$ cat src/rtl/multi_edge_pulse_pkg.sv
// Shared definitions for the multi-channel level-to-pulse converter:
// edge-select encodings, per-channel repeat FSM states and a sizing helper.
package multi_edge_pulse_pkg;

    localparam logic [1:0] MODE_OFF  = 2'b00;
    localparam logic [1:0] MODE_RISE = 2'b01;
    localparam logic [1:0] MODE_FALL = 2'b10;
    localparam logic [1:0] MODE_BOTH = 2'b11;

    typedef enum logic [1:0] {
        ST_LOW    = 2'b00,
        ST_HOLD   = 2'b01,
        ST_REPEAT = 2'b11
    } chan_state_t;

    function automatic int max_int(input int a, input int b);
        return (a > b) ? a : b;
    endfunction

endpackage

$ cat src/rtl/multi_edge_pulse_chan.sv
// One input channel: synchroniser, debouncer, edge detector and auto-repeat FSM.
// o_pulse_next is the combinational event that o_pulse registers one cycle later.
module multi_edge_pulse_chan
    import multi_edge_pulse_pkg::*;
#(
    parameter int SYNC_STAGES     = 2,
    parameter int DEBOUNCE_CYCLES = 3,
    parameter int HOLD_CYCLES     = 10,
    parameter int REPEAT_CYCLES   = 4
) (
    input  logic       clk,
    input  logic       reset,
    input  logic       i_lvl,
    input  logic [1:0] i_mode,
    input  logic       i_repeat_en,
    output logic       o_pulse,
    output logic       o_pulse_next,
    output logic       o_level
);

    localparam int DEB_W = $clog2(DEBOUNCE_CYCLES + 1);
    localparam int TMR_W = $clog2(max_int(HOLD_CYCLES, REPEAT_CYCLES));
    localparam logic [DEB_W-1:0] DEB_LAST      = DEB_W'(DEBOUNCE_CYCLES - 1);
    localparam logic [TMR_W-1:0] HOLD_RELOAD   = TMR_W'(HOLD_CYCLES - 1);
    localparam logic [TMR_W-1:0] REPEAT_RELOAD = TMR_W'(REPEAT_CYCLES - 1);

    logic [SYNC_STAGES-1:0] r_sync;
    logic [DEB_W-1:0]       r_deb_cnt;
    logic                   r_filt;
    logic                   r_filt_d;
    logic                   r_pulse;
    chan_state_t            r_state;
    chan_state_t            w_state_next;
    logic [TMR_W-1:0]       r_timer;
    logic [TMR_W-1:0]       w_timer_next;
    logic                   w_sync;
    logic                   w_rise;
    logic                   w_fall;
    logic                   w_rep;
    logic                   w_rise_en;
    logic                   w_fall_en;

    assign w_sync = r_sync[SYNC_STAGES-1];
    assign w_rise = r_filt & ~r_filt_d;
    assign w_fall = ~r_filt & r_filt_d;

    // A level change is accepted only after DEBOUNCE_CYCLES consecutive differing samples.
    always_ff @(posedge clk) begin
        if (reset) begin
            r_sync    <= '0;
            r_deb_cnt <= '0;
            r_filt    <= 1'b0;
            r_filt_d  <= 1'b0;
        end else begin
            r_sync   <= {r_sync[SYNC_STAGES-2:0], i_lvl};
            r_filt_d <= r_filt;
            if (w_sync == r_filt) begin
                r_deb_cnt <= '0;
            end else if (r_deb_cnt == DEB_LAST) begin
                r_filt    <= w_sync;
                r_deb_cnt <= '0;
            end else begin
                r_deb_cnt <= r_deb_cnt + DEB_W'(1);
            end
        end
    end

    always_ff @(posedge clk) begin
        if (reset) begin
            r_state <= ST_LOW;
            r_timer <= '0;
        end else begin
            r_state <= w_state_next;
            r_timer <= w_timer_next;
        end
    end

    // A release beats a simultaneous timer expiry; disabling repeat parks the timer at reload.
    always_comb begin
        w_state_next = r_state;
        w_timer_next = r_timer;
        w_rep        = 1'b0;
        case (r_state)
            ST_LOW: begin
                if (w_rise) begin
                    w_state_next = ST_HOLD;
                    w_timer_next = HOLD_RELOAD;
                end
            end
            ST_HOLD, ST_REPEAT: begin
                if (w_fall) begin
                    w_state_next = ST_LOW;
                    w_timer_next = '0;
                end else if (!i_repeat_en) begin
                    w_state_next = ST_HOLD;
                    w_timer_next = HOLD_RELOAD;
                end else if (r_timer == '0) begin
                    w_rep        = 1'b1;
                    w_state_next = ST_REPEAT;
                    w_timer_next = REPEAT_RELOAD;
                end else begin
                    w_timer_next = r_timer - TMR_W'(1);
                end
            end
            default: begin
                w_state_next = ST_LOW;
                w_timer_next = '0;
            end
        endcase
    end

    assign w_rise_en    = (i_mode == MODE_RISE) || (i_mode == MODE_BOTH);
    assign w_fall_en    = (i_mode == MODE_FALL) || (i_mode == MODE_BOTH);
    assign o_pulse_next = (i_mode != MODE_OFF) &&
                          ((w_rise & w_rise_en) | (w_fall & w_fall_en) | (w_rep & w_rise_en));

    always_ff @(posedge clk) begin
        if (reset) begin
            r_pulse <= 1'b0;
        end else begin
            r_pulse <= o_pulse_next;
        end
    end

    assign o_pulse = r_pulse;
    assign o_level = r_filt;

endmodule

$ cat src/rtl/multi_edge_pulse.sv
// Multi-channel debounced level-to-pulse converter with optional auto-repeat.
// Channels are independent; any_pulse is registered alongside the pulse vector.
module multi_edge_pulse
    import multi_edge_pulse_pkg::*;
#(
    parameter int CHANNELS        = 4,
    parameter int SYNC_STAGES     = 2,
    parameter int DEBOUNCE_CYCLES = 3,
    parameter int HOLD_CYCLES     = 10,
    parameter int REPEAT_CYCLES   = 4
) (
    input  logic                  clk,
    input  logic                  reset,
    input  logic [CHANNELS-1:0]   lvl,
    input  logic [2*CHANNELS-1:0] mode,
    input  logic [CHANNELS-1:0]   repeat_en,
    output logic [CHANNELS-1:0]   pulse,
    output logic [CHANNELS-1:0]   level,
    output logic                  any_pulse
);

    logic [CHANNELS-1:0] w_pulse_next;
    logic                r_any_pulse;

    generate
        for (genvar gi = 0; gi < CHANNELS; gi++) begin : g_chan
            multi_edge_pulse_chan #(
                .SYNC_STAGES    (SYNC_STAGES),
                .DEBOUNCE_CYCLES(DEBOUNCE_CYCLES),
                .HOLD_CYCLES    (HOLD_CYCLES),
                .REPEAT_CYCLES  (REPEAT_CYCLES)
            ) u_chan (
                .clk         (clk),
                .reset       (reset),
                .i_lvl       (lvl[gi]),
                .i_mode      (mode[2*gi+1 -: 2]),
                .i_repeat_en (repeat_en[gi]),
                .o_pulse     (pulse[gi]),
                .o_pulse_next(w_pulse_next[gi]),
                .o_level     (level[gi])
            );
        end
    endgenerate

    always_ff @(posedge clk) begin
        if (reset) begin
            r_any_pulse <= 1'b0;
        end else begin
            r_any_pulse <= |w_pulse_next;
        end
    end

    assign any_pulse = r_any_pulse;

endmodule

$ cat config.mk
export PLATFORM = ihp-sg13g2
export DESIGN_NAME = multi_edge_pulse
export DESIGN_NICKNAME = d
export VERILOG_FILES = /design/src/rtl/multi_edge_pulse_pkg.sv /design/src/rtl/multi_edge_pulse_chan.sv /design/src/rtl/multi_edge_pulse.sv
export SDC_FILE = /design/constraint.sdc
export NUM_CORES = 1
export LEC_CHECK = 0
export BUFFER_PORTS_ARGS = -buffer_cell sg13g2_buf_2
export CAP_MARGIN = 20
export CORE_MARGIN = 30
export CORE_UTILIZATION = 50
export CTS_BUF_LIST = sg13g2_buf_4 sg13g2_buf_8 sg13g2_buf_16
export DETAILED_ROUTE_END_ITERATION = 10
export GPL_TIMING_DRIVEN = 0
export HOLD_SLACK_MARGIN = 0.05
export PLACE_DENSITY_LB_ADDON = 0.1
export SYNTH_ARGS = -nofsm -noshare
export SYNTH_HDL_FRONTEND = slang
export SYNTH_SLANG_ARGS = --single-unit
export TNS_END_PERCENT = 5
$ cat constraint.sdc
create_clock -name clk -period 1.03 [get_ports clk]
set_clock_uncertainty 0.15 [all_clocks]
set_input_delay 0.206 -clock clk [delete_from_list [all_inputs] [get_ports clk]]
set_output_delay 0.206 -clock clk [all_outputs]
set_load 0.02 [all_outputs]
Yosys cells after proc, flatten, opt, wreduce, memory -nomap -nowiden
Index checks and enable logic that the tools add are counted.
Word-level totals
  register bits: 53
  input port bits: 18
  output and inout bits: 9
  logic and storage cells: 210
Operators by class
  add/subtract/negate cells: 8
  equality and inequality tests: 36
  mux-type cells: 56
  bitwise logic cells: 40
  reductions and logical operators: 41
Operator list (count)
  2-to-1 mux 4 bit: 16
  equality test 2 bit (second input constant): 16
  2-to-1 mux 2 bit: 16
  one-hot mux 4 bit (2 select lines): 4
  bitwise AND 1 bit: 20
  equality test 2 x 1 -> 1 bit (second input constant): 8
  logical NOT 4 bit: 4
  2-to-1 mux 1 bit: 16
  inequality test 4 x 2 -> 1 bit (second input constant): 4
  one-hot mux 2 bit (2 select lines): 4
  AND reduction 2 bit: 8
  subtractor 4 x 1 -> 4 bit (second input constant): 4
  inverter 1 bit: 12
  OR reduction 3 bit: 4
  adder 2 x 1 -> 2 bit (second input constant): 4
  logical NOT 2 bit: 4
  logical OR 1 bit: 8
  inequality test 2 x 1 -> 1 bit (second input constant): 4
  bitwise OR 1 bit: 8
  nonzero test 2 bit: 4
  OR reduction 2 bit: 4
  equality test 1 bit: 4
  logical AND 1 bit: 4
  OR reduction 4 bit: 1

Depth between registers and ports, before layout
Gate-level depths: netlist of run 1.
  depth after elaboration: 9
  depth in mapped cells: 5
  gate-level depth less buffers: 4

Modules after synthesis
From an unflattened synthesis of run 1, not the netlist that was laid out.
Second synthesis, totals
  cell total of the unflattened synthesis: 260
  area, all modules: 4599.1 um^2
Modules (own cells, without submodules)
  multi_edge_pulse_chan: times used 4, cells each 64, area an instance 1128.4 um^2, sequential area each 636.9 um^2
  multi_edge_pulse: times used 1, cells each 4, area an instance 85.3 um^2, sequential area each 49.0 um^2

Worst setup path before layout of run 1
Ideal clock, no wire load.
  path kind: flip-flop to flip-flop
  start: reg g_chan[0].u_chan.r_timer[0]
  end: reg r_any_pulse, in the netlist any_pulse
  setup time: 0.124 ns
  data arrival time: 0.676 ns
  required time: 0.756 ns
  setup slack: 0.080 ns
  cell stages (with the launch flop): 5
  path buffers: 0
  clock period less this slack: 0.950 ns
  cell sequence: dfrbpq_1 -> or4_1 -> nor4_2 -> nor4_2 -> a21oi_2
Between the ends
  word-level cells in the longest chain between the ends: 9
Ends and longest elaborated chain
  start: declaration: line multi_edge_pulse_chan.sv:34  | logic [TMR_W-1:0] r_timer;
  start signal: assignment: line multi_edge_pulse_chan.sv:74  | r_timer <= w_timer_next;
  logical NOT 4 bit: line multi_edge_pulse_chan.sv:97  | end else if (r_timer == '0) begin
  2-to-1 mux 1 bit: line multi_edge_pulse_chan.sv:97
  2-to-1 mux 1 bit: line multi_edge_pulse_chan.sv:94  | end else if (!i_repeat_en) begin
  2-to-1 mux 1 bit: line multi_edge_pulse_chan.sv:91  | if (w_fall) begin
  2-to-1 mux 1 bit: line multi_edge_pulse_chan.sv:83  | case (r_state)
  bitwise AND 1 bit: line multi_edge_pulse_chan.sv:115  | ((w_rise & w_rise_en) | (w_fall & w_fall_en) | (w_rep & w_rise_en));
  bitwise OR 1 bit: line multi_edge_pulse_chan.sv:115
  logical AND 1 bit: line multi_edge_pulse_chan.sv:114  | assign o_pulse_next = (i_mode != MODE_OFF) &&
  OR reduction 4 bit: line multi_edge_pulse.sv:49  | r_any_pulse <= |w_pulse_next;
  end signal: assignment: line multi_edge_pulse.sv:49
  end: declaration: line multi_edge_pulse.sv:23  | logic r_any_pulse;
Every way passes these cells.
A chain may end at the register's enable or synchronous reset.

Worst setup path after layout of run 1
  start: reg g_chan[0].u_chan.r_timer[2]
  end: reg r_any_pulse, in the netlist any_pulse
Same word-level chain as after synthesis.

==> flow_metrics.env, run 1 <==
export IMPL_status="finished with violations"
export IMPL_violations="negative setup slack"
export IMPL_cap_viol_max_count=0
export IMPL_detail_route_antenna_nets=0
export IMPL_drt_iter0_drc=102
export IMPL_portBuffers=25
export IMPL_clk_latency_ns=0.23
export IMPL_utilization_pct=63.5
export IMPL_p_int_w=0.00317
export IMPL_slew_headroom_pct=91.7
export IMPL_rows=25
export IMPL_cts_sinks=53
export IMPL_drv_fanout=0
export IMPL_path_class="reg2reg"
export IMPL_p_sw_share_pct=13.6
export IMPL_hpwl_um=6070
export IMPL_grt_pass1_wl_um=12700
export IMPL_cts_htree_levels=3
export IMPL_crit_path_end_kind="register"
export IMPL_setup_viol_count_final=2
export IMPL_cts_hold_buf=6
export IMPL_grt_max_degree=9
export IMPL_grtUsageTotal_pct=4.60
export IMPL_rsz0062_at_grt="yes"
export IMPL_ir_worst_vdd_v=0.00497
export IMPL_cp_max_fo=2
export IMPL_start_util_pct=51.6
export IMPL_leakagePower_nw=238
export IMPL_period_share_pct=105
export IMPL_n_antenna_cell=0
export IMPL_critPathLaunchType="register"
export IMPL_cts_buffers=9
export IMPL_synth_top_area_share_pct=54.9
export IMPL_slew_violations=0
export IMPL_layout_commonest_cell="tiehi"
export IMPL_vias_per_cell=5.28
export IMPL_area_delta_synth_final_pct=22.9
export IMPL_dp_cells=365
export IMPL_synthesis_area_mm2=0.00473
export IMPL_p_comb_share_pct=3.1
export IMPL_first_pass_iters=4
export IMPL_finalNonFillerCells=387
export IMPL_syn_area_per_cell_um2=17.0
export IMPL_finalCriticalPeriod_ns=1.09
export IMPL_synth_seq_cells=53
export IMPL_synth_area_top_cells="dfrbpq_1 (55%), nor2b_1 (6.3%), a21oi_1 (4.6%)"
export IMPL_grt_overflow=0
export IMPL_synth_top_area_cell="dfrbpq_1"
export IMPL_max_freq_ghz=0.921
export IMPL_wire_per_inst_um=20.8
export IMPL_synth_distinct_cells=25
export IMPL_root_buffer="buf_4"
export IMPL_grt_pass1_vias=2079
export IMPL_clockPowerShare_pct=20.6
export IMPL_cts_tree="built"
export IMPL_synth_comb_area_leader="simple AND/OR/NAND/NOR gates"
export IMPL_critPathArrivalTime_ns=1.04
export IMPL_die_area_mm2=0.0247
export IMPL_muxShareOfSynthArea_pct=1.53
export IMPL_min_path_type="in2reg"
export IMPL_synth_compound_area_share_pct=8.90
export IMPL_gp_congestion=0.479
export IMPL_required_ns=0.98
export IMPL_clock_path_buffers=2
export IMPL_syn_inst=279
export IMPL_dpl_cell_area_mm2=0.00540
export IMPL_antenna_found_initial=0
export IMPL_die_x_um=157
export IMPL_num_vias=2044
export IMPL_postLayoutCellArea_mm2=0.00582
export IMPL_setup_slack_ns=-0.0560
export IMPL_synthXorXnorAreaFrac_pct=1.23
export IMPL_seqPwrFrac_pct=76.3
export IMPL_power_density_mw_per_mm2=631
export IMPL_die_y_um=157
export IMPL_clk_pin_slew_ns=0.05
export IMPL_synth_warnings=1
export IMPL_pin_count=27
export IMPL_drc_errors=0
export IMPL_hold_viol_final=0
export IMPL_core_mm2=0.00916
export IMPL_yosysSeqAreaShare_pct=54.9
export IMPL_fin_nets=404
export IMPL_layout_common_cells="tiehi (53), dfrbpq_1 (43), nor2b_1 (31)"
export IMPL_layout_drive_gt1_share_pct=18.6
export IMPL_yosys_area_share_simple_pct=28.6
export IMPL_taps=0
export IMPL_finalWirelength_um=8050
export IMPL_tightest_slew_ns=0.209
export IMPL_power_net_switching_w=0.000497
## final timing paths
path,from,to,slack [ns],cells past startpoint
hold reg to reg,g_chan[2].u_chan.r_sync[0],g_chan[2].u_chan.r_sync[1],0.11,1
hold / removal,repeat_en[3],g_chan[3].u_chan.r_state[1],0.04,3
setup reg to reg,g_chan[0].u_chan.r_timer[2],any_pulse,-0.06,4
setup / recovery,g_chan[0].u_chan.r_timer[2],any_pulse,-0.06,4
## final cells by class
class                           count  area, µm²
Buffer                             15        129
Clock buffer                        9        131
Clock inverter                      3       16.3
Fill cell                         469       3350
Inverter                           18       98.0
Multi-Input combinational cell    192       1930
Sequential cell                    53       2610
Tie cell                           53        385
Timing Repair Buffer               44        512
## cell usage after synthesis
| library cell | number |
|---|---|
| a21oi_1 | 24 |
| a21oi_2 | 1 |
| a221oi_1 | 1 |
| a22oi_1 | 1 |
| buf_1 | 13 |
| buf_4 | 2 |
| dfrbpq_1 | 53 |
| inv_1 | 18 |
| mux2_1 | 4 |
| nand2_1 | 17 |
| nand2b_1 | 6 |
| nand3_1 | 4 |
| nand3b_1 | 5 |
| nand4_1 | 1 |
| nor2_1 | 23 |
| nor2b_1 | 33 |
| nor2b_2 | 4 |
| nor3_1 | 21 |
| nor4_1 | 12 |
| nor4_2 | 6 |
| o21ai_1 | 18 |
| or3_1 | 3 |
| or4_1 | 4 |
| tiehi | 1 |
| xnor2_1 | 4 |
## registers in the layout, indices dropped and copies added, names as in the netlist
signal	flops
g_chan.u_chan.r_filt_d	4
g_chan.u_chan.r_deb_cnt	8
g_chan.u_chan.r_state	8
g_chan.u_chan.o_pulse	4
g_chan.u_chan.r_timer	16
g_chan.u_chan.o_level	4
g_chan.u_chan.r_sync	8
any_pulse	1
## cells by family (layout without fill, tap and decap cells)
logic type,Yosys count,after routing
AND/OR/NAND/NOR,139,139
flip-flops,53,53
AO/OA/AOI/OAI,45,45
buffers and inverters,33,89
XOR/XNOR,4,4
multiplexers,4,4
other,1,53
## power groups by stage
stage,combinational [W],sequential (W),clock (W)
final,0.000114,0.00280,0.000757
after global routing,0.000129,0.00280,0.000856
after CTS,0.000111,0.00280,0.000795
after detailed placement,0.0000961,0.00284,0
after global placement,0.0000886,0.00284,0
after floorplan,0.0000528,0.00284,0
## what timing repair did
action / in CTS / in global routing
hold endpoints to repair: 8 / 4
pin swaps: 3 / 4
cloned: 0 / 0
setup endpoints to repair: 22 / 20
resized for setup: 17 / 16
setup buffers: 3 / 1
## stage by stage
stage | worst slack (ns) | power (W) | TNS, ns | hold WS (ns)
final | -0.0560 | 0.00367 | -0.104 | 0.0391
after floorplan | 0.0797 | 0.00289 | 0 | 0.0964
after global placement | -0.0646 | 0.00293 | -0.115 | 0.0974
after CTS | -0.0683 | 0.00370 | -0.132 | 0.0335
after detailed placement | -0.158 | 0.00293 | -0.799 | 0.0999
after global routing | -0.0963 | 0.00378 | -0.539 | 0.0276
## critical path, cell delays in order (launching register included)
cell      delay [ns]
dfrbpq_2        0.19
or4_1           0.24
nor4_2          0.22
nor4_2          0.08
a21oi_2         0.07
## routing by layer
| metal | GRT usage [%] | routed length, µm | vias to the layer above |
|---|---|---|---|
| Metal2 | 12.0 | 4530 | 868 |
| Metal5 | 0 | 0 | - |
| Metal4 | 0 | 136 | 0 |
| Metal1 | - | - | 1157 |
| Metal3 | 6.98 | 3390 | 19 |
Note: power is estimated with default switching activity, not from simulation.
==> run 2: changes to the inputs <==
--- a/config.mk
+++ b/config.mk
@@ -16,5 +16,6 @@
 export PLACE_DENSITY_LB_ADDON = 0.1
 export SYNTH_ARGS = -nofsm -noshare
 export SYNTH_HDL_FRONTEND = slang
+export SYNTH_HIERARCHICAL = 1
 export SYNTH_SLANG_ARGS = --single-unit
 export TNS_END_PERCENT = 5
==> run 2 against run 1 <==
Net effect: the run still ends with negative setup slack unresolved; die area fell by 1.7%; non-clock buffer count is 4 higher; global-route usage shrank 0.21 points; via count fell by 2.8%; register-to-register slack hardly changed; first-iteration DRC count grew 17%; sequential power hardly changed; critical path depth rose by 4; worst hold slack better by 0.039 ns; design area shrank 0.41%; power rose by 1.2%; sequential share of layout area is 0.47 points higher; largest power group unchanged; highest routed layer is now Metal5.
==> flow_metrics.env, run 2 <==
export IMPL_clk_pin_slew_ns=0.05
export IMPL_drv_fanout=0
export IMPL_synth_distinct_cells=21
export IMPL_power_density_mw_per_mm2=641
export IMPL_synthesis_area_mm2=0.00460
export IMPL_yosysMostFrequentCell="dfrbpq_1"
export IMPL_die_y_um=156
export IMPL_critPathTopFamily="buffers and inverters"
export IMPL_clk_latency_ns=0.24
export IMPL_ys_dominant_reg_cell="dfrbpq_1"
export IMPL_layout_common_cells="tiehi (53), dfrbpq_1 (34), buf_2 (34)"
export IMPL_drc_errors=0
export IMPL_setup_slack_ns=-0.0477
export IMPL_finalCriticalPeriod_ns=1.08
export IMPL_period_share_pct=105
export IMPL_hpwl_um=5370
export IMPL_critPathSlowestCell="dfrbpq_2"
export IMPL_dpl_cell_area_mm2=0.00526
export IMPL_yosysSeqAreaShare_pct=56.5
export IMPL_max_freq_ghz=0.928
export IMPL_slew_headroom_pct=90.9
export IMPL_core_mm2=0.00903
export IMPL_taps=0
export IMPL_violations="negative setup slack"
export IMPL_layout_commonest_cell="tiehi"
export IMPL_root_buffer="buf_4"
export IMPL_rsz0062_at_grt="yes"
export IMPL_slowest_delay_ns=0.21
export IMPL_cts_sinks=53
export IMPL_vias_per_cell=5.13
export IMPL_die_x_um=156
export IMPL_num_fill_cells=453
export IMPL_crit_path_end_kind="register"
export IMPL_area_delta_synth_final_pct=25.9
export IMPL_hold_viol_final=0
export IMPL_grt_max_degree=9
export IMPL_largest_register_ffs=16
export IMPL_clock_path_buffers=2
export IMPL_cts_tree="built"
export IMPL_slew_violations=0
export IMPL_top_register="g_chan.u_chan/r_timer"
export IMPL_detail_route_antenna_nets=0
export IMPL_critPathArrivalTime_ns=1.05
export IMPL_synth_warnings=7
export IMPL_path_class="reg2reg"
export IMPL_wire_per_inst_um=19.3
export IMPL_die_area_mm2=0.0243
export IMPL_grtUsageTotal_pct=4.40
export IMPL_portBuffers=26
export IMPL_postLayoutCellArea_mm2=0.00579
export IMPL_required_ns=1.00
export IMPL_cap_viol_max_count=0
export IMPL_synth_common_cells="dfrbpq_1 (53), nor2b_1 (32), inv_1 (20), o21ai_1 (20), nor2_1 (17)"
export IMPL_cts_htree_levels=3
export IMPL_tightest_slew_ns=0.228
export IMPL_setup_viol_count_final=3
export IMPL_fin_setup_tns_ns=-0.108
export IMPL_pin_count=27
export IMPL_min_path_type="in2reg"
export IMPL_syn_inst=260
export IMPL_grt_pass1_wl_um=12100
export IMPL_ir_worst_vdd_v=0.00838
export IMPL_dp_slack_ns=-0.387
export IMPL_synth_top_area_cell="dfrbpq_1"
export IMPL_cp_cell_sequence="nor4_2, buf_1, buf_1, buf_1, buf_1, buf_1, nor2_1, nor2b_1"
export IMPL_gp_congestion=0.484
export IMPL_start_util_pct=51.0
export IMPL_synth_area_top_cells="dfrbpq_1 (56%), nor2b_1 (6.3%), o21ai_1 (3.9%)"
export IMPL_finalWirelength_um=7470
export IMPL_synth_seq_cells=53
export IMPL_synth_top_area_share_pct=56.5
export IMPL_syn_area_per_cell_um2=17.7
export IMPL_p_total_w=0.00371
export IMPL_cp_max_fo=3
export IMPL_first_pass_iters=4
export IMPL_grt_pass1_vias=2022
export IMPL_antenna_found_initial=0
export IMPL_num_vias=1986
export IMPL_layout_drive_gt1_share_pct=23.3
export IMPL_crit_buf_inv=5
export IMPL_cpMostUsedCell="buf_1"
export IMPL_fin_nets=400
export IMPL_cts_buffers=9
export IMPL_rows=25
export IMPL_n_antenna_cell=0
export IMPL_grt_overflow=0
export IMPL_leakagePower_nw=233
export IMPL_critPathLaunchType="register"
export IMPL_drt_iter0_drc=119
export IMPL_status="finished with violations"
-- run 2: cell count changes after synthesis, moves of 11 or more --
| cell | change |
|---|---|
| a21oi_1 | -12 |
| a22oi_1 | +11 |
| and2_1 | +12 |
| buf_1 | -13 |
| nor3_1 | -21 |
-- run 2: logic make-up (layout without fill, tap and decap cells) --
group / Yosys count / in the layout / share of synthesized area (%)
buf+inv: 20 / 99 / 2.37
simple gates: 130 / 130 / 28.2
compound gates: 44 / 44 / 9.14
other cells: 5 / 53 / 0.789
mux: 4 / 4 / 1.74
xor+xnor: 4 / 4 / 1.26
flops: 53 / 53 / 56.5
-- run 2: cell type report --
| type | instances | area, µm² | share of cell area [%] |
|---|---|---|---|
| sequential | 53 | 2630 | 45.4 |
| multi-input combinational | 182 | 1880 | 32.5 |
| timing repair buffer | 63 | 611 | 10.6 |
| tie | 53 | 385 | 6.64 |
| clock buffer | 9 | 131 | 2.26 |
| inverter | 20 | 112 | 1.94 |
| clock inverter | 7 | 38.1 | 0.658 |
-- run 2: metal layers --
| layer | vias to the layer above | part of all wire, % | routed length, µm | GRT usage [%] |
|---|---|---|---|---|
| Metal5 | - | 0.067 | 5 | 0 |
| Metal3 | 26 | 40 | 2990 | 6.16 |
| Metal4 | 2 | 0.91 | 68 | 0 |
| Metal1 | 1137 | - | - | - |
| Metal2 | 821 | 59 | 4410 | 12.1 |
-- run 2: repair_timing --
item / in CTS / in global routing
hold buffers: 5 / 2
setup buffers: 19 / 1
resized for setup: 31 / 8
endpoints found under the hold margin: 4 / 2
endpoints found under the setup margin: 20 / 17
pin swaps: 16 / 12
-- run 2: worst paths after layout --
path / from / to / slack (ns) / cells past startpoint
min reg2reg: g_chan[1].u_chan/r_sync[0] / g_chan[1].u_chan/r_sync[1] / 0.11 / 1
min: reset / g_chan[0].u_chan/r_timer[3] / 0.08 / 3
max reg2reg: g_chan[2].u_chan/r_timer[2] / g_chan[2].u_chan/r_state[1] / -0.05 / 8
max: g_chan[2].u_chan/r_timer[2] / g_chan[2].u_chan/r_state[1] / -0.05 / 8
-- run 2: worst min-delay path, cell delays in order --
cell and delay (ns):
buf_2 0.07, buf_2 0.12, a21oi_1 0.04
-- run 2: metrics by stage --
step                      utilization, %  hold WS [ns]  std cells
after floorplan                        -        0.0932        308
after global placement              57.4        0.0977        334
after detailed placement            58.3        0.0992        344
after CTS                           63.4        0.0570        384
after global routing                64.2        0.0791        387
final                               64.2        0.0779        387
-- run 2: power breakdown --
part	internal [W]	total, W	switching (W)
Combinational	0.0000570	0.000122	0.0000647
Sequential	0.00279	0.00280	0.00000548
Clock	0.000343	0.000793	0.000450
Total	0.00319	0.00371	0.000520
==> run 3: changes to the inputs <==
==> constraint.sdc (replaced) <==
create_clock -name clk -period 1.3 [get_ports clk]
set_clock_uncertainty 0.15 [all_clocks]
set_input_delay 0.26 -clock clk [delete_from_list [all_inputs] [get_ports clk]]
set_output_delay 0.26 -clock clk [all_outputs]
set_load 0.02 [all_outputs]
==> run 3 against run 2 <==
Net effect: the run now ends clean; first-iteration DRC count decreased by 26%; final cell count down 7.0%; sequential share of layout area is 1.9 points higher; clock power decreased by 25%.
==> flow_metrics.env, run 3 (synthesis gave the netlist of run 2 again) <==
export IMPL_ir_worst_vdd_v=0.00409
export IMPL_hpwl_um=5350
export IMPL_power_net_switching_w=0.000388
export IMPL_crit_path_end_kind="register"
export IMPL_grt_pass1_vias=1935
export IMPL_critPathLaunchType="input pin"
export IMPL_start_util_pct=51.0
export IMPL_slew_violations=0
export IMPL_top_register="g_chan.u_chan/r_timer"
export IMPL_grt_max_degree=9
export IMPL_min_from="g_chan[3].u_chan/r_sync[0]"
export IMPL_postLayoutCellArea_mm2=0.00549
export IMPL_core_mm2=0.00903
export IMPL_cts_sinks=53
export IMPL_r2r_start="g_chan[2].u_chan/o_level"
export IMPL_p_sw_share_pct=13.4
export IMPL_cts_setup_buffers=0
export IMPL_pin_count=27
export IMPL_fin_nets=377
export IMPL_grt_overflow=0
export IMPL_rows=25
export IMPL_p_comb_share_pct=3.0
export IMPL_largest_register_ffs=16
export IMPL_vias_per_cell=5.37
export IMPL_p_total_w=0.00290
export IMPL_wl_metal2_um=3830
export IMPL_rr_worst_depth=5
export IMPL_status="finished clean"
export IMPL_cts_htree_levels=3
export IMPL_first_pass_iters=4
export IMPL_die_y_um=156
export IMPL_n_antenna_cell=0
export IMPL_cts_buffers=9
export IMPL_wl_metal3_um=3020
export IMPL_cap_viol_max_count=0
export IMPL_layout_drive_gt1_share_pct=15.8
export IMPL_clk_pin_slew_ns=0.05
export IMPL_setup_viol_count_final=0
export IMPL_dpl_cell_area_mm2=0.00526
export IMPL_wl_metal4_um=90
export IMPL_finalCriticalPeriod_ns=1.25
export IMPL_grtUsageTotal_pct=4.17
export IMPL_portBuffers=26
export IMPL_num_fill_cells=494
export IMPL_cp_max_fo=8
export IMPL_drt_iter0_drc=88
export IMPL_seqPwrFrac_pct=76.4
export IMPL_antenna_found_initial=0
export IMPL_area_delta_synth_final_pct=19.3
export IMPL_root_buffer="buf_4"
export IMPL_drv_fanout=0
export IMPL_layout_common_cells="dfrbpq_1 (53), tiehi (53), nor2b_1 (32)"
export IMPL_power_density_mw_per_mm2=529
export IMPL_min_path_type="reg2reg"
export IMPL_leakagePower_nw=240
export IMPL_cts_tree="built"
export IMPL_period_share_pct=96.1
export IMPL_clk_latency_ns=0.23
export IMPL_clockPowerShare_pct=20.5
export IMPL_die_x_um=156
export IMPL_detail_route_antenna_nets=0
export IMPL_slew_headroom_pct=91.0
export IMPL_num_vias=1934
export IMPL_tightest_slew_ns=0.226
export IMPL_hold_viol_final=0
export IMPL_max_freq_ghz=0.800
export IMPL_wire_per_inst_um=19.3
export IMPL_grt_pass1_wl_um=11500
export IMPL_p_int_w=0.00251
export IMPL_required_ns=1.26
export IMPL_highest_layer="Metal4"
export IMPL_hold_depth=1
export IMPL_worstSetupStartpoint="reset"
export IMPL_taps=0
export IMPL_clock_path_buffers=2
export IMPL_gp_congestion=0.476
export IMPL_rsz0062_at_grt="no"
export IMPL_path_class="in2reg"
export IMPL_drc_errors=0
export IMPL_finalWirelength_um=6940
export IMPL_critPathArrivalTime_ns=1.21
export IMPL_die_area_mm2=0.0243
-- run 3: changes by cell type in the layout (fill, tap and decap cells not counted) --
| cell | delta |
|---|---|
| buf_1 | -12 |
| buf_2 | -6 |
| buf_4 | -2 |
| dfrbpq_1 | +19 |
| dfrbpq_2 | -19 |
| dlygate4sd3_1 | -3 |
| inv_1 | -3 |
| inv_2 | -1 |
| nor2b_1 | +4 |
| nor2b_2 | -4 |
| nor4_1 | +1 |
| nor4_2 | -1 |
-- run 3: per-layer routing --
metal / up-vias / track usage (%)
Metal5: - / 0
Metal4: 0 / 0
Metal3: 29 / 6.42
Metal2: 815 / 10.7
Metal1: 1090 / -
-- run 3: final timing paths --
| check | to | slack (ns) |
|---|---|---|
| hold / removal | g_chan[3].u_chan/r_sync[1] | 0.11 |
| setup reg to reg | any_pulse | 0.15 |
| hold reg to reg | g_chan[3].u_chan/r_sync[1] | 0.11 |
| setup / recovery | g_chan[3].u_chan/r_timer[2] | 0.05 |
-- run 3: power by group through the flow --
stage               Sequential, W  Clock, W  Combinational (W)
floorplan                 0.00225         0          0.0000370
global placement          0.00225         0          0.0000707
detailed placement        0.00225         0          0.0000761
CTS                       0.00222  0.000629          0.0000849
global route              0.00221  0.000685           0.000100
finish                    0.00222  0.000596          0.0000881
-- run 3: layout make-up --
type | count | area (µm²) | area share (%)
Multi-Input combinational cell | 182 | 1860 | 33.9
Clock buffer | 9 | 131 | 2.38
Clock inverter | 3 | 16.3 | 0.298
Timing Repair Buffer | 40 | 392 | 7.14
Sequential cell | 53 | 2600 | 47.3
Inverter | 20 | 111 | 2.02
Tie cell | 53 | 385 | 7.01
-- run 3: metrics by stage --
stage	instances	worst slack (ns)	hold WS, ns	util [%]	TNS [ns]
after floorplan	308	0.235	0.0932	-	0
after global placement	334	-0.114	0.0977	57.4	-0.674
after detailed placement	344	-0.321	0.100	58.2	-2.95
after CTS	360	0.0137	0.114	60.7	0
after global routing	360	0.00211	0.118	60.8	0
final	360	0.0506	0.112	60.8	0
-- run 3: critical path, cell delays in order --
cell	delay, ns
buf_2	0.05
buf_1	0.12
buf_4	0.13
buf_2	0.12
inv_1	0.10
and4_2	0.24
nand4_1	0.13
o21ai_1	0.05
-- run 3: repair_timing --
| action | CTS | global route |
|---|---|---|
| hold endpoints to repair | 4 | 0 |
| hold buffers | 4 | 0 |
| gates resized for setup | 4 | 3 |
| endpoints found under the setup margin | 5 | 3 |
